<file path="config.mk">
export PLATFORM = asap7
export DESIGN_NAME = alu_mc
export DESIGN_NICKNAME = d
export VERILOG_FILES = /design/src/rtl/alu_mc.sv
export SDC_FILE = /design/constraint.sdc
export NUM_CORES = 1
export LEC_CHECK = 0
export ABC_CLOCK_PERIOD_IN_PS = 510
export BUFFER_PORTS_ARGS = -buffer_cell BUFx4_ASAP7_75t_R
export CELL_PAD_IN_SITES_DETAIL_PLACEMENT = 1
export CELL_PAD_IN_SITES_GLOBAL_PLACEMENT = 2
export CORE_MARGIN = 1
export CORE_UTILIZATION = 40
export CORNER = TC
export CTS_CLUSTER_DIAMETER = 40
export DETAILED_ROUTE_END_ITERATION = 12
export PLACE_DENSITY_LB_ADDON = 0.1
export SYNTH_ARGS = -nofsm -noshare
export SYNTH_HDL_FRONTEND = slang
export SYNTH_SLANG_ARGS = --single-unit
</file>
<file path="constraint.sdc">
# times in ps, capacitances in fF
create_clock -name clk -period 510 [get_ports clk]
set_input_delay 25.5 -clock clk [delete_from_list [all_inputs] [get_ports clk]]
set_output_delay 25.5 -clock clk [all_outputs]
set_load 1 [all_outputs]
</file>
<file path="src/rtl/alu_mc.sv">
// Multi-cycle ALU: single-cycle logic/arithmetic ops, iterative shifts and shift-add multiply,
// registered result and condition flags with a busy/done handshake toward the controller.
module alu_mc #(
    parameter int unsigned WIDTH = 8
) (
    input  logic             clk,
    input  logic             rst,
    input  logic             alu_ena,
    input  logic [3:0]       opcode,
    input  logic [WIDTH-1:0] data,
    input  logic [WIDTH-1:0] accum,
    output logic [WIDTH-1:0] alu_out,
    output logic             zero,
    output logic             z_flag,
    output logic             n_flag,
    output logic             c_flag,
    output logic             v_flag,
    output logic             busy,
    output logic             done
);

    localparam int unsigned SW  = $clog2(WIDTH);
    localparam int unsigned CW  = SW + 1;
    localparam int unsigned MSB = WIDTH - 1;

    // Opcodes not listed here (HLT, SKZ, STO, JMP, 1101-1111) pass A through.
    localparam logic [3:0] OpAdd = 4'b0010;
    localparam logic [3:0] OpAnd = 4'b0011;
    localparam logic [3:0] OpXor = 4'b0100;
    localparam logic [3:0] OpLda = 4'b0101;
    localparam logic [3:0] OpSub = 4'b1000;
    localparam logic [3:0] OpOr  = 4'b1001;
    localparam logic [3:0] OpShl = 4'b1010;
    localparam logic [3:0] OpShr = 4'b1011;
    localparam logic [3:0] OpMul = 4'b1100;

    typedef enum logic [0:0] {StIdle, StRun} state_e;
    typedef enum logic [1:0] {KindShl, KindShr, KindMul} kind_e;

    state_e             state_q;
    kind_e              kind_q;
    logic [CW-1:0]      cnt_q;
    logic [WIDTH-1:0]   alu_out_q;
    logic               z_q, n_q, c_q, v_q;
    logic               busy_q, done_q;
    logic [WIDTH-1:0]   sh_q;
    logic               sout_q;
    logic [2*WIDTH-1:0] prod_q;
    logic [2*WIDTH-1:0] mcand_q;
    logic [WIDTH-1:0]   mplier_q;

    logic [WIDTH:0]     sum_w;
    logic [WIDTH:0]     diff_w;
    logic [WIDTH-1:0]   sc_res;
    logic               sc_c, sc_v;
    logic [WIDTH-1:0]   mc_res;
    logic               mc_c;
    logic [WIDTH-1:0]   fin_res;
    logic               fin_c, fin_v;
    logic [WIDTH-1:0]   sh_step;
    logic               sout_step;
    logic [2*WIDTH-1:0] prod_step;
    logic               start_mul, start_multi;

    assign start_mul   = (opcode == OpMul);
    assign start_multi = (opcode == OpShl) || (opcode == OpShr) || start_mul;

    // Single-cycle datapath, evaluated on the live operands at the accepting edge.
    always_comb begin
        sum_w  = {1'b0, accum} + {1'b0, data};
        diff_w = {1'b0, accum} - {1'b0, data};
        sc_res = accum;
        sc_c   = 1'b0;
        sc_v   = 1'b0;
        case (opcode)
            OpAdd: begin
                sc_res = sum_w[WIDTH-1:0];
                sc_c   = sum_w[WIDTH];
                sc_v   = (accum[MSB] == data[MSB]) && (sum_w[MSB] != accum[MSB]);
            end
            OpAnd: sc_res = accum & data;
            OpXor: sc_res = accum ^ data;
            OpLda: sc_res = data;
            OpSub: begin
                sc_res = diff_w[WIDTH-1:0];
                sc_c   = diff_w[WIDTH];
                sc_v   = (accum[MSB] != data[MSB]) && (diff_w[MSB] != accum[MSB]);
            end
            OpOr:  sc_res = accum | data;
            default: ;
        endcase
    end

    // One iteration of the multi-cycle datapath.
    always_comb begin
        sh_step   = sh_q;
        sout_step = sout_q;
        if (kind_q == KindShl) begin
            sh_step   = {sh_q[WIDTH-2:0], 1'b0};
            sout_step = sh_q[WIDTH-1];
        end else if (kind_q == KindShr) begin
            sh_step   = {1'b0, sh_q[WIDTH-1:1]};
            sout_step = sh_q[0];
        end
        prod_step = mplier_q[0] ? (prod_q + mcand_q) : prod_q;
    end

    always_comb begin
        if (kind_q == KindMul) begin
            mc_res = prod_q[WIDTH-1:0];
            mc_c   = |prod_q[2*WIDTH-1:WIDTH];
        end else begin
            mc_res = sh_q;
            mc_c   = sout_q;
        end
    end

    always_comb begin
        if (state_q == StRun) begin
            fin_res = mc_res;
            fin_c   = mc_c;
            fin_v   = 1'b0;
        end else begin
            fin_res = sc_res;
            fin_c   = sc_c;
            fin_v   = sc_v;
        end
    end

    always_ff @(posedge clk) begin
        if (rst) begin
            state_q   <= StIdle;
            kind_q    <= KindShl;
            cnt_q     <= '0;
            alu_out_q <= '0;
            z_q       <= 1'b0;
            n_q       <= 1'b0;
            c_q       <= 1'b0;
            v_q       <= 1'b0;
            busy_q    <= 1'b0;
            done_q    <= 1'b0;
            sh_q      <= '0;
            sout_q    <= 1'b0;
            prod_q    <= '0;
            mcand_q   <= '0;
            mplier_q  <= '0;
        end else begin
            done_q <= 1'b0;
            case (state_q)
                StIdle: begin
                    if (alu_ena) begin
                        if (start_multi) begin
                            state_q  <= StRun;
                            busy_q   <= 1'b1;
                            kind_q   <= start_mul ? KindMul
                                      : ((opcode == OpShl) ? KindShl : KindShr);
                            cnt_q    <= start_mul ? CW'(WIDTH) : {1'b0, data[SW-1:0]};
                            sh_q     <= accum;
                            sout_q   <= 1'b0;
                            prod_q   <= '0;
                            mcand_q  <= {{WIDTH{1'b0}}, accum};
                            mplier_q <= data;
                        end else begin
                            alu_out_q <= fin_res;
                            z_q       <= (fin_res == '0);
                            n_q       <= fin_res[MSB];
                            c_q       <= fin_c;
                            v_q       <= fin_v;
                            done_q    <= 1'b1;
                        end
                    end
                end
                StRun: begin
                    if (cnt_q != '0) begin
                        sh_q     <= sh_step;
                        sout_q   <= sout_step;
                        prod_q   <= prod_step;
                        mcand_q  <= mcand_q << 1;
                        mplier_q <= mplier_q >> 1;
                        cnt_q    <= cnt_q - CW'(1);
                    end else begin
                        alu_out_q <= fin_res;
                        z_q       <= (fin_res == '0);
                        n_q       <= fin_res[MSB];
                        c_q       <= fin_c;
                        v_q       <= fin_v;
                        done_q    <= 1'b1;
                        busy_q    <= 1'b0;
                        state_q   <= StIdle;
                    end
                end
                default: state_q <= StIdle;
            endcase
        end
    end

    assign alu_out = alu_out_q;
    assign z_flag  = z_q;
    assign n_flag  = n_q;
    assign c_flag  = c_q;
    assign v_flag  = v_q;
    assign busy    = busy_q;
    assign done    = done_q;
    assign zero    = (accum == '0);

endmodule

</file>
# == Word level (Yosys, flattened, before mapping) ==
# Cells that the tools add are included.
# word_totals
regBits,70
latch_bits,0
ramBits,0
romBits,0
out_inout_bits,15
word_cells,132
memories,0
# op_classes
add_sub_neg,4
mul,0
div,0
magnitude_cmp,0
n_eq_ne,22
shifts,0
mux,72
bitwise_logic,4
reduce_logical,15
# ops
cell,n
$mux 16,7
$mux 8,13
$pmux 16 s2,2
$pmux 8 s2,3
$pmux 8 s6,1
$mux 1,30
$eq 4x4->1 const B,5
$pmux 1 s2,10
$add 16x16->16,1
$logic_not 8->1,2
$mux 4,4
$reduce_and 3->1,4
$add 8x8->9,1
$sub 8x8->9,1
$and 8x8->8,1
$eq 4x2->1 const B,2
$eq 4x3->1 const B,2
$ne 2x2->1 const B,4
$or 8x8->8,1
$pmux 4 s2,1
$reduce_and 4->1,2
$reduce_or 8->1,1
$xor 8x8->8,1
$ne 2x1->1 const B,2
other kinds (12),16

# == Depth between registers and ports, before layout ==
# Gate-level depths: netlist of run 1.
# depth
word_depth,8
mapped_depth,16
depth_no_buf,15

# == Worst setup path after synthesis of run 1 ==
# Ideal clock, no wire load.
# synth_timing
path_type,in2reg
start,in data[0]
end,reg z_q (netlist: z_flag)
arrival_time_ps,409.0
required_time_ps,492.0
path_slack_ps,83.0
cell_stages,16
path_buffers,1
path_cell_list,BUFx2 > NAND2x1 > INVx1 > FAx1 > INVx1 > FAx1 > INVx1 > MAJx2 > MAJx2 > MAJx2 > AO21x1 > AO221x1 > AO21x1 > AOI21x1 > AND5x1 > OA21x2
# synth_between
elab_chain_len,7
# synth_lines
item,line,source
"start, declared",10,"input logic [WIDTH-1:0] data,"
$sub 8x8->9 (tied with other cells),71,"diff_w = {1'b0, accum} - {1'b0, data};"
$pmux 8 s6 (*),75,case (opcode)
$mux 8 (*),119,if (state_q == StRun) begin
$logic_not 8->1 (*),"165, 183",
$mux 1,152,if (start_multi) begin
$mux 1,151,if (alu_ena) begin
$pmux 1 s2 (*),149,case (state_q)
"end signal, assigned",165,z_q <= (fin_res == '0);
"end signal, assigned",183,z_q <= (fin_res == '0);
"end, declared",44,"logic z_q, n_q, c_q, v_q;"
# Mark *: on every way between the ends. The rest lies on a longest branch, timed or not. The select of a mux whose other input is x is not followed.
# A chain may end at the register's enable or synchronous reset.

# == Final worst setup path of run 1 ==
# layout_timing
start,reg mcand_q[0]
end,reg prod_q[14]
# layout_between
elab_chain_len,4
# layout_lines
item,line,source
"start, declared",49,logic [2*WIDTH-1:0] mcand_q;
"start signal, assigned",161,"mcand_q <= {{WIDTH{1'b0}}, accum};"
"start signal, assigned",178,mcand_q <= mcand_q << 1;
$add 16x16->16,105,prod_step = mplier_q[0] ? (prod_q + mcand_q) : prod_q;
$mux 16,105,
$mux 16,174,if (cnt_q != '0) begin
$pmux 16 s2,149,
"end signal, assigned",177,prod_q <= prod_step;
"end, declared",48,logic [2*WIDTH-1:0] prod_q;
# No other way between the ends. The select of a mux whose other input is x is not followed.

==> results of run 1 <==
-- logic make-up after synthesis --
| kind of cell | after synthesis | share of synthesized area |
|---|---|---|
| AND/OR/NAND/NOR | 219 | 0.230 |
| buffers and inverters | 128 | 0.0924 |
| adder cells (fa/ha/maj) | 27 | 0.0449 |
| XOR/XNOR | 35 | 0.0659 |
| AO/OA/AOI/OAI | 237 | 0.331 |
| flip-flops | 69 | 0.236 |
-- layer usage --
metal	up-vias	share of wire
M3	222	0.50
M6	0	0
M5	0	0.013
M7	-	0
M4	29	0.047
M2	3773	0.44
M1	2523	-
-- sequential cells by signal (all words and copies together), names as in the netlist --
signal	cells
mplier_q	8
v_flag	1
state_q	1
sout_q	1
prod_q	16
cnt_q	4
n_flag	1
c_flag	1
z_flag	1
busy	1
kind_q	2
mcand_q	16
sh_q	8
alu_out	7
done	1
-- worst min path at each step --
stage,start,depth (start not counted),slack [ps],end
4_1_cts,rst,2,18,prod_q[8]
3_3_place_gp,mplier_q[3],1,57,mplier_q[3]
2_1_floorplan,data[1],3,53,mplier_q[1]
3_5_place_dp,mplier_q[6],1,57,mplier_q[6]
6_report,rst,2,15,cnt_q[2]
5_1_grt,rst,2,15,cnt_q[2]
-- cell type report --
cell class                      count  share of cell area
Sequential cell                    69               0.223
Inverter                           68              0.0338
Multi-Input combinational cell    518               0.637
Tap cell                          106              0.0343
Timing Repair Buffer               45              0.0503
Clock inverter                      2             0.00162
Clock buffer                       14              0.0197
-- power by group through the flow --
stage / combinational [mW] / sequential (mW) / clock, mW
floorplan: 0.0912 / 0.180 / 0
global placement: 0.106 / 0.182 / 0
detailed placement: 0.107 / 0.182 / 0
CTS: 0.107 / 0.175 / 0.128
global route: 0.112 / 0.175 / 0.134
finish: 0.107 / 0.175 / 0.128
-- critical path: cells and delay by family (launching register included) --
family	cells	cell delay (ps)
flops	1	71
compound gates	3	105
simple gates	3	92
fa+ha+maj	5	162
-- layout by cell type, fill, tap and decap left out, drive strengths merged --
cell and count:
NAND2 38, OAI21 8, XOR2 15, AO21 49
FA 4, MAJ 23, OAI22 3, OR5 1
XNOR2 20, OR2 25, DFFHQN 69, BUF 59
AOI221 1, AOI22 2, OA211 36, NOR2 30
INV 70, OR3 41, OA31 1, AND3 25
OR4 8, AO22 13, AOI21 19, AO221 24
AO222 1, AND5 4, OA21 48, AND4 6
OA22 5, OA222 1, AO32 8, AOI211 14
AND2 41, AO31 2, OA221 2
==> implementation parameters, run 1 <==
Parameter                              Value

Layout
  Fin cells ... 822
  Layout-stage area growth over the synthesis result ... 5.53%
  Count of inserted antenna diode cells ... 0
  Net count, final ... approximately 740
  Multi-input combinational cell area ... between 50 and 60 um^2
  Final core utilization ... 0.432
  Fill cells ... 1372
  Register area ... 20.1 um^2
  Share of layout cells above drive strength 1 ... 0.405
  Final instance area ... 90.1 um^2

Pwr
  Seq pwr share ... 0.427
  Switching power ... 0.121 mW
  Share of total power in combinational logic ... 0.261
  Int Power ... 0.288 mW
  P_leak ... between 80 and 90 nW
  Overall Power ... 0.409 mW
  Largest voltage drop on the vdd net ... 1.28 mV
  Switching Fraction ... 0.297
  Areal power density over the cells ... 4540 nW/um^2
  Power share of the clock group ... 0.312

STA
  Max transition margin ... 0.541
  Final cycle utilization of the critical path ... 0.854
  Slew of the pin with the lowest slew margin ... 147 ps
  Total Neg Setup Slack ... 0 ps
  Setup repair after global routing missed its margin ... no
  Maximum clock rate ... 2290 MHz
  Time the worst path needs with I/O delays and setup ... around 440 ps
  Number of slew-limit violations in the final report ... 0
  Setup Viol. Count Final ... 0
  Final setup slack of the worst path ... between 70 and 80 ps
  Worst clock skew ... 4.89 ps
  Number of hold-slack violations in the final timing report ... 0
  Worst slack on hold paths ... 14.8 ps

Critical path
  Maximum fanout along the worst path ... 5
  Capture point of the critical path ... prod_q[14]
  Classification of the worst setup path ... register to register
  Critical path launch point type ... register
  Launching element of the worst setup path ... mcand_q[0]
  Worst R2R End ... prod_q[14]
  Cell Chain, Critical Path ... NOR2x1 > FAx1 > MAJx2 > MAJx2 > OA31x2 > MAJx2 > MAJx2 > AO221x1 > AO221x1 > AND5x1 > OR4x2
  R2R depth ... 11
  Most repeated library cell on the critical path ... MAJx2_ASAP7_75t_R
  R2R setup slack ... 74 ps
  Critical path capture point type ... register
  Worst-path cell with the longest stage delay ... DFFHQNx1_ASAP7_75t_R
  Reg-to-reg critical path startpoint ... mcand_q[0]
  Largest stage delay on the critical path ... 71 ps
  Required time reported for the critical path endpoint ... 569 ps
  Arrival @ worst endpoint ... just under 500 ps

Synthesis
  Cell accounting for the most synthesized area ... DFFHQNx1_ASAP7_75t_R
  Average size of a mapped cell ... ~0.12 um^2
  Count of mapped cells out of synthesis ... 715
  Most numerous cell types in the synthesized netlist ... 69 x DFFHQNx1_ASAP7_75t_R, 65 x INVx1_ASAP7_75t_R, 48 x AO21x1_ASAP7_75t_R, 48 x OA21x2_ASAP7_75t_R, 46 x BUFx2_ASAP7_75t_R
  Post-synth ARST share ... 0
  Share of Yosys cell area claimed by the top area cell type ... 0.236
  Proportion of synthesized chip area in sequential cells ... 0.236
  Netlist Area Pre-Place ... about 85 um^2
  Top area cells in the synthesized netlist ... DFFHQNx1_ASAP7_75t_R 24%, OA21x2_ASAP7_75t_R 5.7%, AO21x1_ASAP7_75t_R 4.9%
  Most frequently used flop master after synthesis ... DFFHQNx1_ASAP7_75t_R
  Net count after synthesis ... ~740
  Distinct cells, synth ... 46
  Synthesized flop and latch total ... roughly 70
  Most frequent cell after synthesis ... DFFHQNx1_ASAP7_75t_R
  Count of synthesis-stage warnings from yosys ... 1

Routing
  Drt drc ... 0
  Routed wire per std cell ... approximately 2.6 um
  M2 wire length ... ~950 um
  Routed via count divided by cell count ... 7.96
  Via Count ... 6547
  Iter 0 DRT Violations ... between 100 and 150
  Number of detailed-routing iterations run before antenna repair ... 4
  Total length of routed M4 wires ... 101 um
  Antenna violation net count after detailed routing ... 0
  Amount of wire on M3 after detailed routing ... ~1100 um
  Final wirelength ... roughly 2200 um

Place
  Pre-CTS setup slack ... 56.9 ps
  Placed inst area ... ~90 um^2
  Detailed placement HPWL ... roughly 1600 um
  I/O Buffers ... 37
  Number of placed instances with taps included ... just over 800
  GPL Wtd Cong ... 0.550

Clock tree
  Root buffer cell ... BUFx4_ASAP7_75t_R
  Number of buffers created by CTS ... 9
  Number of buffers between clock root and the deepest sink ... 2
  Number of hold-repair buffers added at the cts stage ... 0
  Clock network latency to the later pin of the worst-skew pair ... 63 ps
  TritonCTS clock tree ... done
  Clk pin slew, worst setup/hold paths ... 23 ps
  H-tree depth ... 3
  Count of cells resized by post-cts repair ... 0
  Post-CTS setup buffers ... 0
  CTS sink count ... 69

GRT
  Global-route wire length before repair ... approximately 3400 um
  Number of global-route vias before repair ... around 6200
  Largest net degree at the start of global routing ... 44
  Global routing usage summed across all routing layers ... 0.0937
  M3 track utilization from global routing ... 0.194
  Global routing usage on M4 ... 0.0160
  Total grt overflow ... 0
  Most congested layer reported by global routing ... M2
  M2 Use GR ... 0.227

Die
  Floorplan die height ... 16.6 um
  IO Pins ... 38
  Rows ... 53
  Full die area ... 276 um^2
  Width of the die ... 16.6 um
  Core outline area ... 209 um^2
  Effective utilization at floorplan ... 0.409

Worst hold path
  Class of the tightest hold or removal check ... input port to register

Run status
  Outcome ... finished, final reports clean

Flow run
  Maximum Capacitance Violations ... 0
(Power assumes the default switching activity.)
==> inputs of run 2 (changes only) <==
Settings changed: GPL_TIMING_DRIVEN set to 0, SETUP_SLACK_MARGIN set to 40.0.
==> run 2 against run 1 <==
Effect of this change:
- sequential power barely moved
- utilization rose by 1.5 points
- combinational power rose by 7%
- largest cell class unchanged
- critical endpoint unchanged
- setup slack got worse by 1.4 ps
- worst hold slack improved by 1.7 ps
- register-to-register slack barely moved
- die area did not move
- non-clock buffer count rose by 41
- first-iteration DRC count rose by 67%
==> implementation parameters, run 2 (same netlist as run 1, synthesis figures left out) <==
Parameter                              Value

Die
  IO Pins ... 38
  Floorplan die height ... about 17 um
  Width of the die ... 16.6 um
  Full die area ... 276 um^2
  Rows ... 53
  Effective utilization at floorplan ... 0.409
  Core outline area ... 209 um^2

Routing
  Antenna violation net count after detailed routing ... 0
  Final wirelength ... 2320 um
  Routed via count divided by cell count ... 7.93
  Routed wire per std cell ... 2.69 um
  Number of detailed-routing iterations run before antenna repair ... 4
  Total length of routed M4 wires ... 137 um
  Drt drc ... 0
  M2 wire length ... about 1000 um
  Via Count ... 6838
  Amount of wire on M3 after detailed routing ... around 1100 um
  Iter 0 DRT Violations ... 182

Clock tree
  Number of buffers created by CTS ... 9
  Post-CTS setup buffers ... 0
  CTS sink count ... 69
  Clk pin slew, worst setup/hold paths ... 25 ps
  Root buffer cell ... BUFx4_ASAP7_75t_R
  Count of cells resized by post-cts repair ... 0
  Number of hold-repair buffers added at the cts stage ... 0
  TritonCTS clock tree ... done
  Number of buffers between clock root and the deepest sink ... 2
  H-tree depth ... 3
  Clock network latency to the later pin of the worst-skew pair ... 66 ps

Worst hold path
  Class of the tightest hold or removal check ... input port to register
  Hold worst-path end ... mplier_q[6]
  Cell count of the worst hold path ... 4
  Worst Hold Launch ... data[6]

Critical path
  Classification of the worst setup path ... register to register
  Launching element of the worst setup path ... mcand_q[0]
  Arrival @ worst endpoint ... 497 ps
  Critical path launch point type ... register
  R2R depth ... 11
  Required time reported for the critical path endpoint ... 569 ps
  Critical path capture point type ... register
  Worst R2R End ... prod_q[14]
  R2R setup slack ... 73 ps
  Maximum fanout along the worst path ... 5
  Reg-to-reg critical path startpoint ... mcand_q[0]

STA
  Final cycle utilization of the critical path ... 0.857
  Number of hold-slack violations in the final timing report ... 0
  Max transition margin ... 0.696
  Setup repair after global routing missed its margin ... no
  Time the worst path needs with I/O delays and setup ... 437 ps
  Final setup slack of the worst path ... 72.8 ps
  Worst clock skew ... 5.66 ps
  Number of slew-limit violations in the final report ... 0
  Maximum clock rate ... 2290 MHz
  Total Neg Setup Slack ... 0 ps
  Worst slack on hold paths ... 16.5 ps
  Setup Viol. Count Final ... 0
  Slew of the pin with the lowest slew margin ... between 90 and 100 ps

Place
  GPL Wtd Cong ... 0.553
  Pre-CTS setup slack ... approximately 40 ps
  Detailed placement HPWL ... roughly 1800 um
  I/O Buffers ... 26
  Number of placed instances with taps included ... 847
  Placed inst area ... ~91 um^2

Flow run
  Maximum Capacitance Violations ... 0

Pwr
  Largest voltage drop on the vdd net ... 1.56 mV
  Areal power density over the cells ... 4600 nW/um^2
  Switching power ... roughly 0.13 mW
  P_leak ... 86.2 nW
  Seq pwr share ... 0.404
  Int Power ... 0.302 mW
  Power share of the clock group ... 0.330
  Switching Fraction ... 0.298
  Overall Power ... 0.429 mW
  Share of total power in combinational logic ... 0.265

Layout
  Commonest non-fill, non-tap cell in the layout ... DFFHQNx1_ASAP7_75t_R
  Top Registers ... mcand_q: 16 flops, prod_q: 16 flops
  Final instance area ... 93.3 um^2
  Layout-stage area growth over the synthesis result ... 9.27%
  Count of inserted antenna diode cells ... 0
  Fin cells ... 862
  Highest-count cells in the layout ignoring fill and taps ... 69 x DFFHQNx1_ASAP7_75t_R, 65 x INVx1_ASAP7_75t_R, 48 x AO21x1_ASAP7_75t_R, 48 x OA21x2_ASAP7_75t_R, 46 x BUFx2_ASAP7_75t_R
  Share of layout cells above drive strength 1 ... 0.435
  Net count, final ... 779
  Final core utilization ... 0.447
  Fill cells ... 1421
  Multi-input combinational cell area ... about 57 um^2
  Register area ... 20.1 um^2

Run status
  Outcome ... finished, final reports clean

GRT
  Largest net degree at the start of global routing ... 13
  Global-route wire length before repair ... 3550 um
  Total grt overflow ... 0
  Global routing usage summed across all routing layers ... 0.102
  Number of global-route vias before repair ... 6494
## run 2: worst max path at each step
stage                       to  slack, ps  cells after the start
detailed placement      z_flag         39                     16
finish              prod_q[14]         73                     11
CTS                 prod_q[14]         75                     11
global placement        z_flag         39                     16
floorplan               z_flag         83                     16
global route        prod_q[12]         62                     12
## run 2: power by group through the flow
| stage | registers [mW] | clock network, mW | logic, mW |
|---|---|---|---|
| finish | 0.174 | 0.142 | 0.114 |
| global route | 0.174 | 0.150 | 0.119 |
| CTS | 0.174 | 0.144 | 0.114 |
| detailed placement | 0.180 | 0 | 0.114 |
| global placement | 0.180 | 0 | 0.113 |
| floorplan | 0.180 | 0 | 0.0912 |
## run 2: worst max-delay path, cell delays in order, from the launching register on
cell	delay, ps
DFFHQNx1_ASAP7_75t_R	73
NOR2x1_ASAP7_75t_R	23
FAx1_ASAP7_75t_R	31
MAJx2_ASAP7_75t_R	36
MAJx2_ASAP7_75t_R	31
OA31x2_ASAP7_75t_R	28
MAJx2_ASAP7_75t_R	30
MAJx2_ASAP7_75t_R	31
AO221x1_ASAP7_75t_R	37
AO221x1_ASAP7_75t_R	40
AND5x1_ASAP7_75t_R	28
OR4x2_ASAP7_75t_R	42
## run 2: metal layers
layer / track usage / up-vias / part of all wire
M6: 0 / 0 / 0
M7: 0 / - / 0
M5: 0.0154 / 0 / 0.013
M4: 0.0193 / 33 / 0.059
M1: - / 2605 / -
M3: 0.206 / 286 / 0.49
M2: 0.251 / 3914 / 0.44
## run 2: layout make-up
class                   instances  share of cell area
clock buffers                  12              0.0205
multi-input cells             518               0.615
clock inverters                 3             0.00281
well taps                     106              0.0331
plain buffers                  60              0.0519
inverters                      68              0.0327
flip-flops and latches         69               0.216
repair buffers                 26              0.0284
==> inputs of run 3 (changes only) <==
Settings changed: ABC_AREA set to 1, GPL_TIMING_DRIVEN 0 to 1.
==> run 3 against run 2 <==
Effect of this change:
- clock skew is 0.56 ps lower
- clock-buffer cell count rose by 2
- first-iteration DRC count shrank 51%
- worst hold slack got worse by 3.4 ps
==> implementation parameters, run 3 <==
Parameter                              Value

Run status
  Outcome ... finished, final reports clean

Place
  Placed inst area ... 91.5 um^2
  Detailed placement HPWL ... 1670 um
  I/O Buffers ... 37
  GPL Wtd Cong ... 0.573
  Pre-CTS setup slack ... 124 ps

GRT
  Largest net degree at the start of global routing ... 48
  Total grt overflow ... 0
  Global-route wire length before repair ... between 3000 and 4000 um
  Number of global-route vias before repair ... 6183
  Global routing usage summed across all routing layers ... 0.0905

Clock tree
  Number of buffers between clock root and the deepest sink ... 2
  Number of hold-repair buffers added at the cts stage ... 2
  TritonCTS clock tree ... done
  Count of cells resized by post-cts repair ... 0
  Root buffer cell ... BUFx4_ASAP7_75t_R
  Clk pin slew, worst setup/hold paths ... 24 ps
  Post-CTS setup buffers ... 0
  Clock network latency to the later pin of the worst-skew pair ... 64 ps
  Number of buffers created by CTS ... 9
  CTS sink count ... 69
  H-tree depth ... 3

Synthesis
  Most frequently used flop master after synthesis ... DFFHQNx1_ASAP7_75t_R
  Share of Yosys cell area claimed by the top area cell type ... 0.230
  Area share of and/or/nand/nor cells after synthesis ... 0.286
  Compound-Gate Fraction of Synth Area ... 0.311
  Average size of a mapped cell ... 0.112 um^2
  Distinct cells, synth ... 41
  Netlist Area Pre-Place ... 87.4 um^2
  Top area cells in the synthesized netlist ... DFFHQNx1_ASAP7_75t_R 23%, NOR2x1_ASAP7_75t_R 8.5%, AOI21x1_ASAP7_75t_R 7.2%
  Fraction of synthesized cell area in xor and xnor cells ... 0.0550
  Count of mapped cells out of synthesis ... roughly 780
  Proportion of synthesized chip area in sequential cells ... 0.230
  Cell accounting for the most synthesized area ... DFFHQNx1_ASAP7_75t_R
  Post-synth ARST share ... 0
  Synthesized-area fraction occupied by adder cells ... 0.0138
  Synthesized flop and latch total ... 69
  Most frequent cell after synthesis ... INVx1_ASAP7_75t_R
  Most numerous cell types in the synthesized netlist ... 119 x INVx1_ASAP7_75t_R, 85 x NOR2x1_ASAP7_75t_R, 69 x DFFHQNx1_ASAP7_75t_R
  Combinational family with the most area after synthesis ... compound AO/OA/AOI/OAI gates
  Net count after synthesis ... 811
  Count of synthesis-stage warnings from yosys ... 1

STA
  Slew of the pin with the lowest slew margin ... 129 ps
  Worst clock skew ... slightly above 5 ps
  Max transition margin ... 0.596
  Final cycle utilization of the critical path ... 0.740
  Time the worst path needs with I/O delays and setup ... 377 ps
  Final setup slack of the worst path ... ~130 ps
  Number of hold-slack violations in the final timing report ... 0
  Number of slew-limit violations in the final report ... 0
  Worst slack on hold paths ... between 10 and 15 ps
  Maximum clock rate ... approximately 2700 MHz
  Setup repair after global routing missed its margin ... no
  Total Neg Setup Slack ... 0 ps
  Setup Viol. Count Final ... 0

Critical path
  Reg-to-reg critical path startpoint ... cnt_q[0]
  R2R setup slack ... 133 ps
  Maximum fanout along the worst path ... 28
  R2R depth ... 10
  Critical path launch point type ... register
  Most repeated library cell on the critical path ... OA21x2_ASAP7_75t_R
  Cell Chain, Critical Path ... AND2x2 > AND3x1 > NOR2x1 > NOR2x2 > INVx4 > AND3x4 > INVx6 > AOI21x1 > OA21x2 > OA21x2
  Worst-path cell with the longest stage delay ... DFFHQNx1_ASAP7_75t_R
  Worst R2R End ... prod_q[10]
  Critical path capture point type ... register
  Classification of the worst setup path ... register to register
  Largest stage delay on the critical path ... 65 ps
  Required time reported for the critical path endpoint ... 560 ps
  Arrival @ worst endpoint ... 428 ps

Layout
  Highest-count cells in the layout ignoring fill and taps ... 119 x INVx1_ASAP7_75t_R, 85 x NOR2x1_ASAP7_75t_R, 69 x DFFHQNx1_ASAP7_75t_R, 67 x NAND2x1_ASAP7_75t_R, 62 x AND2x2_ASAP7_75t_R
  Count of inserted antenna diode cells ... 0
  Register area ... 20.1 um^2
  Multi-input combinational cell area ... 58.3 um^2
  Top Registers ... mcand_q: 16 flops, prod_q: 16 flops
  Fill cells ... 1429
  Commonest non-fill, non-tap cell in the layout ... INVx1_ASAP7_75t_R
  Share of layout cells above drive strength 1 ... 0.304
  Final instance area ... 93.6 um^2
  Net count, final ... between 800 and 900
  Layout-stage area growth over the synthesis result ... 7.02%
  Final core utilization ... 0.435

Worst hold path
  Worst Hold Launch ... rst
  Hold worst-path end ... v_flag
  Cell count of the worst hold path ... 3
  Class of the tightest hold or removal check ... input port to register

Routing
  Total length of routed M4 wires ... 71 um
  Final wirelength ... between 2000 and 2500 um
  Antenna violation net count after detailed routing ... 0
  Number of detailed-routing iterations run before antenna repair ... 6
  Drt drc ... 0
  M2 wire length ... 827 um
  Iter 0 DRT Violations ... 90
  Amount of wire on M3 after detailed routing ... 1130 um
  Routed wire per std cell ... approximately 2.3 um
  Routed via count divided by cell count ... 6.94
  Via Count ... around 6300

Pwr
  P_leak ... between 80 and 90 nW
  Areal power density over the cells ... approximately 4400 nW/um^2
  Largest voltage drop on the vdd net ... 1.24 mV

Die
  Effective utilization at floorplan ... 0.407
  IO Pins ... 38
  Width of the die ... 16.8 um
  Rows ... between 50 and 60
  Floorplan die height ... about 17 um
  Core outline area ... between 200 and 250 um^2
  Full die area ... 282 um^2

Flow run
  Maximum Capacitance Violations ... 0
-- run 3: layer usage --
| metal | track usage | vias up | part of all wire |
|---|---|---|---|
| M5 | 0.0173 | 0 | 0.014 |
| M6 | 0 | 0 | 0 |
| M4 | 0.0153 | 31 | 0.034 |
| M2 | 0.195 | 3570 | 0.40 |
| M7 | 0 | - | 0 |
| M1 | - | 2569 | - |
| M3 | 0.206 | 165 | 0.55 |
-- run 3: layout make-up --
class / instances / share of cell area
flip-flops and latches: 69 / 0.215
repair buffers: 42 / 0.0453
multi-input cells: 550 / 0.623
inverters: 128 / 0.0628
clock inverters: 2 / 0.00156
clock buffers: 14 / 0.0185
well taps: 108 / 0.0337
-- run 3: report_power, final --
group | switching [mW] | leakage (nW) | internal (mW)
combinational | 0.0672 | 66.5 | 0.0473
clock | 0.0593 | 2.35 | 0.0636
sequential | 0.00440 | 15.3 | 0.169
total | 0.131 | 84.2 | 0.280
-- run 3: worst max-delay path by stage --
stage / startpoint / to / slack, ps / depth (start not counted)
final: cnt_q[0] / prod_q[10] / 133 / 10
after global routing: state_q / prod_q[6] / 119 / 9
after CTS: cnt_q[0] / prod_q[10] / 136 / 10
after detailed placement: opcode[1] / prod_q[10] / 124 / 12
after global placement: opcode[1] / prod_q[10] / 128 / 12
after floorplan: accum[0] / z_flag / 159 / 17
-- run 3: worst max-delay path: cells and delay by family, from the launching register on --
kind,cells,cell delay (ps)
simple gates,5,171
buf+inv,2,61
compound gates,3,58
flops,1,65
-- run 3: logic make-up after synthesis --
group,Yosys count
buffers and inverters,165
and+or+nand+nor,264
adders and majority gates,7
xor gates and xnor gates,30
AOI/OAI and AO/OA,249
DFF,69
-- run 3: through the flow --
step           power [mW]  instances
2_1_floorplan       0.274        784
3_3_place_gp        0.294        895
3_5_place_dp        0.294        895
4_1_cts             0.412        913
5_1_grt             0.423        913
6_report            0.410        913
